--- config.mk ---
export PLATFORM = ihp-sg13g2
export DESIGN_NAME = clock_seq_ctrl
export DESIGN_NICKNAME = d
export VERILOG_FILES = /design/src/rtl/clock_seq_ctrl.sv
export SDC_FILE = /design/constraint.sdc
export NUM_CORES = 1
export LEC_CHECK = 0
export BUFFER_PORTS_ARGS = -buffer_cell sg13g2_buf_2
export CAP_MARGIN = 20
export CORE_UTILIZATION = 40
export DETAILED_ROUTE_END_ITERATION = 8
export SYNTH_ARGS = -nofsm -noshare
export SYNTH_HDL_FRONTEND = slang
export SYNTH_SLANG_ARGS = --single-unit
--- constraint.sdc ---
create_clock -name clk_i -period 2.27 [get_ports clk_i]
set_input_delay 0.227 -clock clk_i [delete_from_list [all_inputs] [get_ports clk_i]]
set_output_delay 0.227 -clock clk_i [all_outputs]
set_load 0.005 [all_outputs]
--- src/rtl/clock_seq_ctrl.sv ---
// clock_seq_ctrl: 1 Hz prescaler, seconds/minutes/hours strobes and set-mode FSM for the lab clock.
// Define CLOCK_SEQ_PAUSE_EN to add the PAUSE mode (adj toggles RUN <-> PAUSE).
module clock_seq_ctrl #(
    parameter int TICK_DIV   = 50000000,
    parameter int HOLD_DIV   = 25000000,
    parameter int REPEAT_DIV = 12500000
) (
    input  logic       clk_i,
    input  logic       reset_ni,
    input  logic       btn_mode_i,
    input  logic       btn_adj_i,
    input  logic       btn_clr_i,
    input  logic       sec_carry_i,
    input  logic       min_carry_i,
    output logic       inc_sec_o,
    output logic       inc_min_o,
    output logic       inc_hr_o,
    output logic       clr_sec_o,
    output logic       clr_all_o,
    output logic [1:0] mode_o,
    output logic       blink_o
);
    localparam logic [1:0] RUN     = 2'b00;
    localparam logic [1:0] SET_MIN = 2'b01;
    localparam logic [1:0] SET_HR  = 2'b10;
    localparam logic [1:0] PAUSE   = 2'b11;
`ifdef CLOCK_SEQ_PAUSE_EN
    localparam bit PAUSE_EN = 1'b1;
`else
    localparam bit PAUSE_EN = 1'b0;
`endif
    localparam int CW   = $clog2(TICK_DIV + 1);
    localparam int RMAX = (HOLD_DIV > REPEAT_DIV) ? HOLD_DIV : REPEAT_DIV;
    localparam int RW   = $clog2(RMAX + 1);
    localparam logic [CW-1:0] TICK_LAST = CW'(TICK_DIV - 1);
    localparam logic [CW-1:0] HALF_LAST = CW'(TICK_DIV / 2 - 1);
    localparam logic [RW-1:0] HOLD_LAST = RW'(HOLD_DIV - 1);
    localparam logic [RW-1:0] REP_LAST  = RW'(REPEAT_DIV - 1);

    // Button vectors are ordered {clr, mode, adj}
    logic [2:0]    s1_q, s2_q, prev_q, edg;
    logic [1:0]    mode_q, mode_d;
    logic [CW-1:0] cnt_q, cnt_d;
    logic [RW-1:0] rep_q, rep_d;
    logic          rep_on_q, rep_on_d, blink_q, blink_d;
    logic          inc_sec_q, inc_sec_d, inc_min_q, inc_min_d, inc_hr_q, inc_hr_d;
    logic          clr_sec_q, clr_sec_d, clr_all_q, clr_all_d;
    logic          clr_e, mode_e, adj_e, adj_hi, set_mode, rep_fire, tick;

    assign edg      = s2_q & ~prev_q;
    assign clr_e    = edg[2];
    assign mode_e   = edg[1];
    assign adj_e    = edg[0];
    assign adj_hi   = s2_q[0];
    assign set_mode = (mode_q == SET_MIN) || (mode_q == SET_HR);
    assign tick     = cnt_q == TICK_LAST;
    // First repeat after HOLD_DIV cycles of holding, then every REPEAT_DIV cycles
    assign rep_fire = set_mode && adj_hi && !adj_e && (rep_q == (rep_on_q ? REP_LAST : HOLD_LAST));

    always_comb begin
        mode_d    = mode_q;
        cnt_d     = cnt_q;
        rep_d     = '0;
        rep_on_d  = 1'b0;
        blink_d   = blink_q;
        inc_sec_d = 1'b0;
        inc_min_d = 1'b0;
        inc_hr_d  = 1'b0;
        clr_sec_d = 1'b0;
        clr_all_d = 1'b0;
        if (clr_e) begin
            clr_all_d = 1'b1;
            mode_d    = RUN;
            cnt_d     = '0;
            blink_d   = 1'b0;
        end else if (mode_e) begin
            mode_d    = (mode_q == SET_MIN) ? SET_HR : (mode_q == SET_HR) ? RUN : SET_MIN;
            cnt_d     = '0;
            blink_d   = mode_q != SET_HR;
            clr_sec_d = mode_q == SET_HR;
        end else if (set_mode) begin
            // In set modes the prescaler becomes the blink half-period counter
            rep_d     = (adj_e || !adj_hi || rep_fire) ? '0 : rep_q + 1'b1;
            rep_on_d  = adj_hi && !adj_e && (rep_on_q || rep_fire);
            inc_min_d = (adj_e || rep_fire) && mode_q == SET_MIN;
            inc_hr_d  = (adj_e || rep_fire) && mode_q == SET_HR;
            cnt_d     = (cnt_q == HALF_LAST) ? '0 : cnt_q + 1'b1;
            blink_d   = blink_q ^ (cnt_q == HALF_LAST);
        end else if (PAUSE_EN && mode_q == PAUSE) begin
            mode_d  = adj_e ? RUN : PAUSE;
            blink_d = !adj_e;
        end else if (PAUSE_EN && adj_e) begin
            mode_d  = PAUSE;
            blink_d = 1'b1;
        end else begin
            cnt_d     = tick ? '0 : cnt_q + 1'b1;
            inc_sec_d = tick;
            inc_min_d = tick && sec_carry_i;
            inc_hr_d  = tick && sec_carry_i && min_carry_i;
        end
    end

    always_ff @(posedge clk_i or negedge reset_ni) begin
        if (!reset_ni) begin
            s1_q      <= '0;
            s2_q      <= '0;
            prev_q    <= '0;
            mode_q    <= RUN;
            cnt_q     <= '0;
            rep_q     <= '0;
            rep_on_q  <= 1'b0;
            blink_q   <= 1'b0;
            inc_sec_q <= 1'b0;
            inc_min_q <= 1'b0;
            inc_hr_q  <= 1'b0;
            clr_sec_q <= 1'b0;
            clr_all_q <= 1'b0;
        end else begin
            s1_q      <= {btn_clr_i, btn_mode_i, btn_adj_i};
            s2_q      <= s1_q;
            prev_q    <= s2_q;
            mode_q    <= mode_d;
            cnt_q     <= cnt_d;
            rep_q     <= rep_d;
            rep_on_q  <= rep_on_d;
            blink_q   <= blink_d;
            inc_sec_q <= inc_sec_d;
            inc_min_q <= inc_min_d;
            inc_hr_q  <= inc_hr_d;
            clr_sec_q <= clr_sec_d;
            clr_all_q <= clr_all_d;
        end
    end

    assign inc_sec_o = inc_sec_q;
    assign inc_min_o = inc_min_q;
    assign inc_hr_o  = inc_hr_q;
    assign clr_sec_o = clr_sec_q;
    assign clr_all_o = clr_all_q;
    assign mode_o    = mode_q;
    assign blink_o   = blink_q;
endmodule
# After elaboration in Yosys (flattened, before gate mapping)
# Cells that the tools add are included.
# totals
ff_bits,69
latchBits,0
ramBits,0
mem_bits_ro,0
elab_cells,74
mem_count,0
# op_classes
addsub,2
mul,0
div_mod_pow,0
n_lt_le_gt_ge,0
n_eq_ne,6
shifts,0
muxes,32
n_bitwise,3
n_reduce_logical,18
# ops
operator,n
26-bit two-way mux,5
25-bit two-way mux,5
"26-bit by 1-bit adder with 26-bit output, second input constant",1
"26-bit by 25-bit equality test with 1-bit output, second input constant",1
"26-bit equality test, second input constant",1
"25-bit by 1-bit adder with 25-bit output, second input constant",1
25-bit equality test,1
1-bit two-way mux,19
1-bit logical AND,9
2-bit two-way mux,3
1-bit logical OR,5
3-bit AND,1
3-bit inverter,1
3-bit nonzero test,1
"2-bit by 1-bit equality test with 1-bit output, second input constant",1
"2-bit equality test, second input constant",1
1-bit logical NOT,2
"2-bit != test, second input constant",1
2-bit nonzero test,1
1-bit XOR,1

# Logic depth before layout (Yosys ltp)
# Gate-level depths: netlist of the first run.
# depth
depth_word,10
depth_mapped,8
mapped_depth_nobuf,5

# Worst setup path before layout of the first run
# No wires, ideal clock.
# synth_path
path_type,flip-flop to flip-flop
startpoint,register cnt_q[0]
endpoint,register cnt_q[19]
setup_time_ps,120
t_arrival_ps,1046
t_required_ps,2150
setup_slack_ps,1104
path_stages_with_launch,8
synth_period_minus_slack_ps,1166
path_cell_list,dfrbpq_1 and4_1 buf_8 and3_2 nand4_1 nor2_2 buf_8 nor3_2
# synth_via
elab_chain_cells,5
elab_cells_between_ends,8
classes_between,add/sub: 1; eq/ne: 2; mux: 5
# synth_lines
item,line,source
"start, declared",43,"logic [CW-1:0] cnt_q, cnt_d;"
"start signal, assigned",123,cnt_q <= cnt_d;
26-bit by 1-bit adder with 26-bit output (tied with other cells),"87, 96",
26-bit two-way mux (on tied branches),"96, 87",
26-bit two-way mux (*),81,end else if (set_mode) begin
26-bit two-way mux (*),76,end else if (mode_e) begin
26-bit two-way mux (*),71,if (clr_e) begin
via cnt_d[19],43,
# The timed path passes the listed nets; every way through them passes the cells marked *.
# A chain may end at the register's enable or synchronous reset.

# Final worst setup path of the first run
# layout_path
startpoint,register cnt_q[0]
endpoint,register cnt_q[12]
# The elaborated chain is that of the path after synthesis.

==> impl_results.md, run 1 <==
* Status: complete, but fails checks
* Failing checks: max-fanout violations
* Core ar. at 15,750 sq um
* Placer Congestion at 0.4659
* Mean area per synthesized cell at 18.55 sq um
* Fmax at 0.6419 GHz
* GRT Overall Usage at 0.05385
* Largest net degree at the start of global routing at 17
* Critical Path RT at 2480 ps
* DR vias/cell at 6.424
* Number of buffers on the longest clock path at 2
* Clock-pin slew on the worst setup and hold paths at 30 ps
* Drt pass-1 iters at 4
* Final setup viols at 0
* Crit-path cells: and4_1 > and3_2 > nand4_1 > nor2_2 > buf_1 > nor3_1
* GR peak layer: Metal2
* DR iter-0 viols at 91
* Storage cell area at 3380 sq um
* Post-route cell area at 7009 sq um
* Worst Setup Path Type: flop to flop
* Startpoint Class: flop
* Worst vdd rail ir drop at 0.009719 V
* Drt total wl at 9.615 mm
* PwrDens at 384.8 nW/um^2
* Area Overhead vs Synth at 9.186%
* Cts repair resizes at 0
* Distinct cells, synth at 34
* Simple-gate share of the synthesized area at 0.3007
* Clock Skews at 6.792 ps
* # Taps at 0
* Post-synth top flop: dfrbpq_1
* Worst setup EP type: flop
* Clk Latency, worst-skew pair at 330 ps
* Hold_sp: s1_q[2]
* Fin. max-slew vios at 0
* Most numerous cell in the Yosys netlist: dfrbpq_1
* Grt ovf at 0
* Clk sink count at 69
* Gate Count Post-Synth at 346
* Hold Path Stages at 0
* R2r startpoint: cnt_q[0]
* Post-CTS setup buffers at 0
* Number of remaining DRC errors at 0
* Share of the synthesized area in the top cell type at 0.5266
* Pins over their fanout limit at 1
* Max incr delay on CP at 260 ps
* Multiplexer share of the synthesized area at 0
* Worst hold path endpoint: s2_q[2]
* Total vias in the final route at 2,544
* Die area at 26,140 sq um
* Area leader, netlist: dfrbpq_1
* Dpl cell area at 6508 sq um
* Synth top area cells: dfrbpq_1 53%, xnor2_1 6.6%, nor3_1 5.1%, xor2_1 4.7%, nor3_2 3.3%
* Critical Path AT at 1760 ps
* Power consumption at 2697 uW
* Worst hold-check path type: flop to flop
* First-pass GRT wire length at 16.16 mm
* Share of layout cells above drive strength 1 at 0.1263
* Fin nets at 394
* Slew @ Worst Pin at 390.4 ps
* PortBufs at 14
* CTS buffer count at 17
* Complex-gate fraction of the synthesized area at 0.02034
* R2R Setup Slk at 710 ps
* Row Count at 33
* Root Driver: buf_4
* WP buf/inv at 1
* Die W at 161.7 microns
* Initial antenna violation count at 0
* I/O pins at 15
* Top delay family on crit path: simple AND/OR/NAND/NOR gates
* Number of global-route vias before repair at 2,618
* P_leak at 0.5770 uW
* Slew margin rel. at 0.8443
* Final Critical Period at 1558 ps
* Filler instances at 934
* Die H at 161.7 microns
* RR Endpoint: cnt_q[12]
* Synthesized flop and latch total at 69
* Setup TNS at 0 ps
* Synth warnings at 1
* Detailed Place HPWL at 7.044 mm
* Max H-tree Level at 4
* Commonest cells post-synth: 69 x dfrbpq_1, 36 x nor3_1, 29 x xnor2_1, 23 x nor2_1, 21 x xor2_1
* ANT nets after route at 0
* Area occupied by multi-input gates at 2787 sq um
* Post-Syn Area at 6419 sq um
* Initial Util at 0.4077
* Fin. Hold Viols at 0
* Post-synth net total at 353
* Metal2 capacity usage during global routing at 0.1381
* CP max-delay cell: and4_1
* Grt Metal4 use at 0
* Final hold slack at 192.9 ps
* GR Util Metal3 at 0.08357
* Unrepaired setup endpoints after global routing: false
* Register area share after synthesis at 0.5266
* Critical-path maximum fanout at 7
* Worst R2R Path Depth at 6
* Post-synthesis xor/xnor area fraction at 0.1131
* Largest family of logic cells by synthesized area: simple AND/OR/NAND/NOR gates
* Period utilization at 0.6863
* Max cap viols at 0
* WL/cell at 24.28 microns
* CTS tree: done
* Ant. Diodes at 0
## metrics by stage
step | instances | util | setup WS, ps
detailed placement | 365 | 0.4133 | 731.3
CTS | 396 | 0.4451 | 709.7
floorplan | 346 | - | 1104
global route | 396 | 0.4451 | 552.9
global placement | 365 | 0.4133 | 796.2
finish | 396 | 0.4451 | 712.2
## final cells by class
type                       instances  area share
clock inverter                    11    0.008543
clock buffer                      17     0.05592
inverter                           3    0.002330
sequential                        69      0.4823
multi-input combinational        252      0.3976
timing repair buffer              44     0.05333
## timing repair
item | in CTS | in global routing
hold buffers | 3 | 0
setup endpoints to repair | 0 | 0
hold endpoints to repair | 3 | 0
## where the power goes
| group | total (uW) | switching [uW] | internal [uW] |
|---|---|---|---|
| clock | 887 | 341 | 545 |
| combinational | 112 | 65.1 | 46.8 |
| sequential | 1700 | 19.7 | 1680 |
## kinds of logic after synthesis
kind of cell           count (synthesis)
XOR/XNOR                              50
AO/OA/AOI/OAI                         12
buffers and inverters                 25
AND/OR/NAND/NOR                      190
flip-flops                            69
## cell usage in the layout (no fill, tap or decap), drive strengths merged
cell type and count:
dfrbpq 69, buf 58, nor3 49, xnor2 29, nor2 24, xor2 21, nand3 20, nand4 19
nand2 18, inv 14, and3 12, and4 11, and2 10, nor2b 9, nor4 7, nand2b 5
a21oi 5, dlygate4sd3 3, or4 2, a221oi 2, a21o 2, a22oi 2, or2 2, o21ai 1
nand3b 1, or3 1
## registers in the layout (all words and copies together) (netlist names)
signal,cells
inc_sec_o,1
cnt_q,26
s2_q,3
inc_hr_o,1
clr_all_o,1
s1_q,3
clr_sec_o,1
rep_on_q,1
inc_min_o,1
prev_q,3
blink_o,1
rep_q,25
mode_o,2
## worst max path at each step
stage / startpoint / cells past startpoint / to / slack [ps]
2_1_floorplan: cnt_q[0] / 7 / cnt_q[19] / 1100
3_3_place_gp: cnt_q[13] / 6 / cnt_q[25] / 800
3_5_place_dp: cnt_q[0] / 6 / cnt_q[12] / 730
4_1_cts: cnt_q[0] / 6 / cnt_q[12] / 710
5_1_grt: cnt_q[0] / 6 / cnt_q[12] / 550
6_report: cnt_q[0] / 6 / cnt_q[12] / 710
## worst register-to-register path, stage by stage, from the launching register on
cell	delay, ps
dfrbpq_1	230
and4_1	260
and3_2	190
nand4_1	200
nor2_2	260
buf_1	220
nor3_1	80
## metal layers
metal | wire length (microns) | up-vias
Metal5 | 0 | -
Metal4 | 254 | 0
Metal2 | 5258 | 1136
Metal3 | 4101 | 47
Metal1 | - | 1361
(Power assumes the default switching activity.)
==> run 2: changes to the inputs <==
Clock period 2.27 ns to 1.65 ns, I/O delays scaled along.
==> run 2 against run 1 <==
Effect of this change: the flow still finishes with violations (max-fanout violations); setup slack got worse by 590 ps; final cell count rose by 1.8%; utilization is 0.54 points higher; combinational power increased by 46%; global-route usage fell by 0.13 points; sequential share of layout area shrank 0.58 points; first-iteration DRC count up 25%; design area rose by 1.2%; highest routed layer unchanged.
==> impl_results.md, run 2 (synthesized netlist as in run 1, its figures left out) <==
* Status: complete, but fails checks
* Failing checks: max-fanout violations
* Final setup viols at 0 (unchanged)
* Max reg flops at 26 (unchanged)
* Worst vdd rail ir drop at 0.004297 V (-56%)
* Core ar. at 15,750 sq um (unchanged)
* Worst R2R Path Depth at 6 (unchanged)
* WL/cell at 23.40 microns (-3.6%)
* Period utilization at 0.9252 (+0.2389)
* Critical Path RT at 1860 ps (-620 ps)
* Detailed Place HPWL at 6.954 mm (-1.3%)
* PwrDens at 525.6 nW/um^2 (+37%)
* Max H-tree Level at 4 (unchanged)
* Metal4 wire length at 155 microns (-39%)
* R2r startpoint: cnt_q[0]
* Worst Setup Path Type: flop to flop
* Clock Skews at 6.969 ps (+0.1769 ps)
* Max cap viols at 0 (unchanged)
* Slew margin rel. at 0.8513 (+0.007004)
* Number of buffers on the longest clock path at 2 (unchanged)
* RR Endpoint: cnt_q[13]
* Die H at 161.7 microns (unchanged)
* Slew @ Worst Pin at 372.8 ps (-17.56 ps)
* Number of remaining DRC errors at 0 (unchanged)
* Pins over their fanout limit at 1 (unchanged)
* CP Capture Point: cnt_q[13]
* PortBufs at 14 (unchanged)
* Placer Congestion at 0.4636 (-0.49%)
* Worst hold-check path type: input pin to asynchronous set/reset pin
* Cts repair resizes at 0 (unchanged)
* DR iter-0 viols at 114 (+25%)
* Registers with the most flip-flops: cnt_q x26, rep_q x25
* Startpoint Class: flop
* Most frequent cells in the layout: 69 x dfrbpq_1, 36 x nor3_1, 30 x buf_1, 29 x xnor2_1, 23 x nor2_1
* Initial Util at 0.4077 (unchanged)
* Drt total wl at 9.431 mm (-1.9%)
* Clk Latency, worst-skew pair at 330 ps (about the same)
* ANT nets after route at 0 (unchanged)
* Largest Register: cnt_q
* CTS buffer count at 17 (unchanged)
* Total vias in the final route at 2,569 (+0.98%)
* Share of layout cells above drive strength 1 at 0.1315 (+0.005251)
* Number of global-route vias before repair at 2,692 (+2.8%)
* R2R Setup Slk at 120 ps (-590 ps)
* DR vias/cell at 6.375 (-0.77%)
* Commonest non-fill, non-tap cell in the layout: dfrbpq_1
* Area Overhead vs Synth at 10.51%
* Routed wl Metal3 at 4.111 mm (+0.24%)
* Clk sink count at 69 (unchanged)
* GRT Overall Usage at 0.05256 (-0.001289)
* Final Critical Period at 1527 ps (-31.23 ps)
* Worst setup EP type: flop
* Fmax at 0.6551 GHz (+2.0%)
* Worst setup startpoint: cnt_q[0]
* Critical Path AT at 1730 ps (-30 ps)
* Root Driver: buf_4
* Fin nets at 401 (+1.8%)
* Largest net degree at the start of global routing at 17 (unchanged)
* Row Count at 33 (unchanged)
* Drt pass-1 iters at 4 (unchanged)
* Initial antenna violation count at 0 (unchanged)
* Ant. Diodes at 0 (unchanged)
* CTS tree: done
* DRT Metal2 WL at 5.164 mm (-1.8%)
* Fin. Hold Viols at 0 (unchanged)
* First-pass GRT wire length at 15.95 mm (-1.3%)
* Unrepaired setup endpoints after global routing: false
* P_leak at 0.5712 uW (-1.0%)
* Die area at 26,140 sq um (unchanged)
* Critical-path maximum fanout at 8 (+1)
* I/O pins at 15 (unchanged)
* Grt ovf at 0 (unchanged)
* Setup TNS at 0 ps (unchanged)
* Clock-pin slew on the worst setup and hold paths at 30 ps (about the same)
* Fin. max-slew vios at 0 (unchanged)
* Core Util, Final at 0.4505 (+0.005416)
* Die W at 161.7 microns (unchanged)
* # Taps at 0 (unchanged)
* Post-CTS setup buffers at 0 (unchanged)
run 2: changes by cell type in the layout (fill, tap and decap cells not counted), sizes merged:
cell / delta
buf: +7
run 2: worst min path at each step:
stage | startpoint | to
after global routing | reset_ni | rep_q[4]
after detailed placement | s1_q[2] | s2_q[2]
after floorplan | s1_q[0] | s2_q[0]
final | reset_ni | rep_q[4]
after global placement | s1_q[2] | s2_q[2]
after CTS | reset_ni | rep_q[4]
run 2: metal layers:
| metal | part of all wire | global-route usage |
|---|---|---|
| Metal5 | 0 | 0 |
| Metal3 | 0.44 | 0.08517 |
| Metal2 | 0.55 | 0.1301 |
| Metal4 | 0.016 | 0 |
run 2: layout make-up:
class	instances	area, sq um
clock buffer	17	391.9
sequential	69	3380
fill	933	8653
multi-input combinational	252	2787
clock inverter	11	59.88
inverter	3	16.33
timing repair buffer	51	459.0
run 2: timing repair:
action,in CTS,in global routing
endpoints found under the hold margin,3,0
hold buffers,3,0
setup endpoints to repair,0,0
run 2: stage by stage:
step	instances	hold WS [ps]	cell area (sq um)	worst slack, ps	power, uW
2_1_floorplan	346	183.6	6419	484.1	2444
3_3_place_gp	372	185.9	6594	204.8	2519
3_5_place_dp	372	184.2	6594	120.7	2522
4_1_cts	403	57.58	7094	124.1	3748
5_1_grt	403	46.40	7094	32.83	3845
6_report	403	60.10	7094	123.4	3729
run 2: power by group:
part / switching [uW] / total (uW) / internal, uW
clock network: 477 / 1230 / 749
registers: 27.4 / 2340 / 2310
logic: 92.8 / 164 / 70.9
run 2: critical path: stages, from the launching register on:
cell and delay (ps):
dfrbpq_1 220, and4_1 260, and3_2 190, nand4_1 210, nor2_2 320, buf_8 160
nor3_1 40
==> run 3: changes to the inputs <==
Settings changed: BUFFER_PORTS_ARGS -buffer_cell sg13g2_buf_2 to not set, DONT_BUFFER_PORTS set to 1.
==> run 3 against run 2 <==
Effect of this change: the run still ends with max-fanout violations unresolved; final cell count is 6.2% lower; wire length is 1.5% lower; clock power hardly changed; global-route usage hardly changed; via count is 2.7% lower; critical endpoint is now cnt_q[24].
==> impl_results.md, run 3 (synthesized netlist as in run 1, its figures left out) <==
* Status: complete, but fails checks
* Failing checks: max-fanout violations
* Max H-tree Level at 4 (unchanged)
* Max cap viols at 0 (unchanged)
* DR iter-0 viols at 120 (+5.3%)
* Clk Latency, worst-skew pair at 330 ps (about the same)
* Root Driver: buf_4
* Filler instances at 940 (+0.75%)
* Fin. max-slew vios at 0 (unchanged)
* Sw power at 588.7 uW (-1.5%)
* WL/cell at 24.58 microns (+5.1%)
* Max reg flops at 26 (unchanged)
* Number of remaining DRC errors at 0 (unchanged)
* Sequential share of power at 0.632 (+0.005)
* Clk sink count at 69 (unchanged)
* Die area at 26,140 sq um (unchanged)
* Final Critical Period at 1472 ps (-54.76 ps)
* Critical-path maximum fanout at 7 (-1)
* Slew @ Worst Pin at 337.4 ps (-35.42 ps)
* Worst hold path endpoint: inc_min_o
* Die H at 161.7 microns (unchanged)
* Detailed Place HPWL at 6.381 mm (-8.2%)
* Total vias in the final route at 2,499 (-2.7%)
* Unrepaired setup endpoints after global routing: false
* Period utilization at 0.8920 (-0.03319)
* Startpoint Class: flop
* Fmax at 0.6794 GHz (+3.7%)
* Die W at 161.7 microns (unchanged)
* RR Endpoint: cnt_q[24]
* P_leak at 0.5818 uW (+1.9%)
* ANT nets after route at 0 (unchanged)
* Switching share of power at 0.1588 (-0.001456)
* CTS tree: done
* PortBufs at 0 (-14)
* GRT Overall Usage at 0.05241 (-0.0001517)
* Slew margin rel. at 0.8654 (+0.01413)
* Fin. Hold Viols at 0 (unchanged)
* Number of global-route vias before repair at 2,709 (+0.63%)
* Critical Path AT at 1670 ps (-60 ps)
* Logic pwr share at 0.038 (-0.006)
* Core Util, Final at 0.4392 (-0.01129)
* Finished Layout Cells at 378 (-6.2%)
* Clock-pin slew on the worst setup and hold paths at 30 ps (about the same)
* Hold Path Stages at 3
* Area Overhead vs Synth at 7.744%
* Most frequent cells in the layout: 69 x dfrbpq_1, 36 x nor3_1, 29 x xnor2_1, 23 x nor2_1, 21 x xor2_1
* R2r startpoint: cnt_q[0]
* Internal power at 3117 uW (-0.43%)
* Ant. Diodes at 0 (unchanged)
* Row Count at 33 (unchanged)
* Clock share of power at 0.330 (about the same)
* Core ar. at 15,750 sq um (unchanged)
* Final setup viols at 0 (unchanged)
* PwrDens at 535.8 nW/um^2 (+2.0%)
* Worst R2R Path Depth at 6 (unchanged)
* Cts repair resizes at 0 (unchanged)
* Area occupied by multi-input gates at 2787 sq um (unchanged)
* Share of layout cells above drive strength 1 at 0.1111 (-0.02040)
* Placer Congestion at 0.4615 (-0.45%)
* Initial Util at 0.4077 (unchanged)
* Drt pass-1 iters at 4 (unchanged)
* Largest Register: cnt_q
* CTS buffer count at 17 (unchanged)
* Fin nets at 376 (-6.2%)
* Drt total wl at 9.293 mm (-1.5%)
* Hold_sp: sec_carry_i
* Worst hold-check path type: input pin to flop
* Worst setup EP type: flop
* Worst vdd rail ir drop at 0.004268 V (-0.68%)
* Commonest non-fill, non-tap cell in the layout: dfrbpq_1
* First-pass GRT wire length at 15.85 mm (-0.59%)
* Worst Setup Path Type: flop to flop
* Critical Path RT at 1850 ps (about the same)
* Number of buffers on the longest clock path at 2 (unchanged)
* Storage cell area at 3380 sq um (unchanged)
* Placed insts at 343 (-7.8%)
* I/O pins at 15 (unchanged)
* R2R Setup Slk at 180 ps (+50 ps)
* Clock Skews at 6.809 ps (-0.1602 ps)
* Grt ovf at 0 (unchanged)
* Setup TNS at 0 ps (unchanged)
* Largest net degree at the start of global routing at 70 (+53)
* Pins over their fanout limit at 2 (+1)
* Registers with the most flip-flops: cnt_q x26, rep_q x25
* Initial antenna violation count at 0 (unchanged)
* # Taps at 0 (unchanged)
* DR vias/cell at 6.611 (+3.7%)
==> run 3: layout make-up <==
type | instances | area share
clock buffers | 17 | 0.05666
repair buffers | 26 | 0.04066
clock inverters | 11 | 0.008657
inverters | 3 | 0.002361
flip-flops and latches | 69 | 0.4887
multi-input cells | 252 | 0.4029
==> run 3: worst max path at each step <==
stage                         start   endpoint  slack [ps]  cells after the start
after floorplan            cnt_q[0]  cnt_q[19]         480                      7
after detailed placement  mode_o[0]  rep_q[12]          30                      6
after global placement    mode_o[0]   rep_q[2]          60                      6
final                      cnt_q[0]  cnt_q[24]         180                      6
after CTS                 mode_o[0]   rep_q[2]          40                      6
after global routing       cnt_q[0]  cnt_q[18]          50                      6
==> run 3: metrics by stage <==
stage | setup WS, ps | hold slack, ps | cell area, sq um | total power [uW]
2_1_floorplan | 484.1 | 183.6 | 6419 | 2444
3_3_place_gp | 63.49 | 186.4 | 6341 | 2474
3_5_place_dp | 33.74 | 189.5 | 6341 | 2474
4_1_cts | 36.70 | -68.87 | 6842 | 3707
5_1_grt | 49.79 | 42.41 | 6916 | 3832
6_report | 178.2 | 84.00 | 6916 | 3706
==> run 3: critical path: stages, from the launching register on <==
cell	delay, ps
dfrbpq_1	220
and4_1	260
nand4_1	330
buf_1	190
nor3_1	150
xnor2_1	110
nor3_2	70
==> run 3: power by group through the flow <==
stage,registers [uW],logic (uW),clock network [uW]
final,2340,141,1220
after global routing,2340,159,1330
after CTS,2340,115,1250
after detailed placement,2360,110,0
after global placement,2360,110,0
after floorplan,2360,88.0,0
==> run 3: per-layer routing <==
layer / global-route usage / up-vias / routed length [microns]
Metal1: - / 1326 / -
Metal2: 0.1240 / 1144 / 4895
Metal3: 0.08932 / 25 / 4288
Metal4: 0 / 4 / 95
Metal5: 0 / - / 13
==> run 3: timing repair <==
action / CTS / global route
endpoints found under the hold margin: 72 / 69
endpoints found under the setup margin: 0 / 21
setup buffers: 0 / 3
hold buffers: 3 / 1
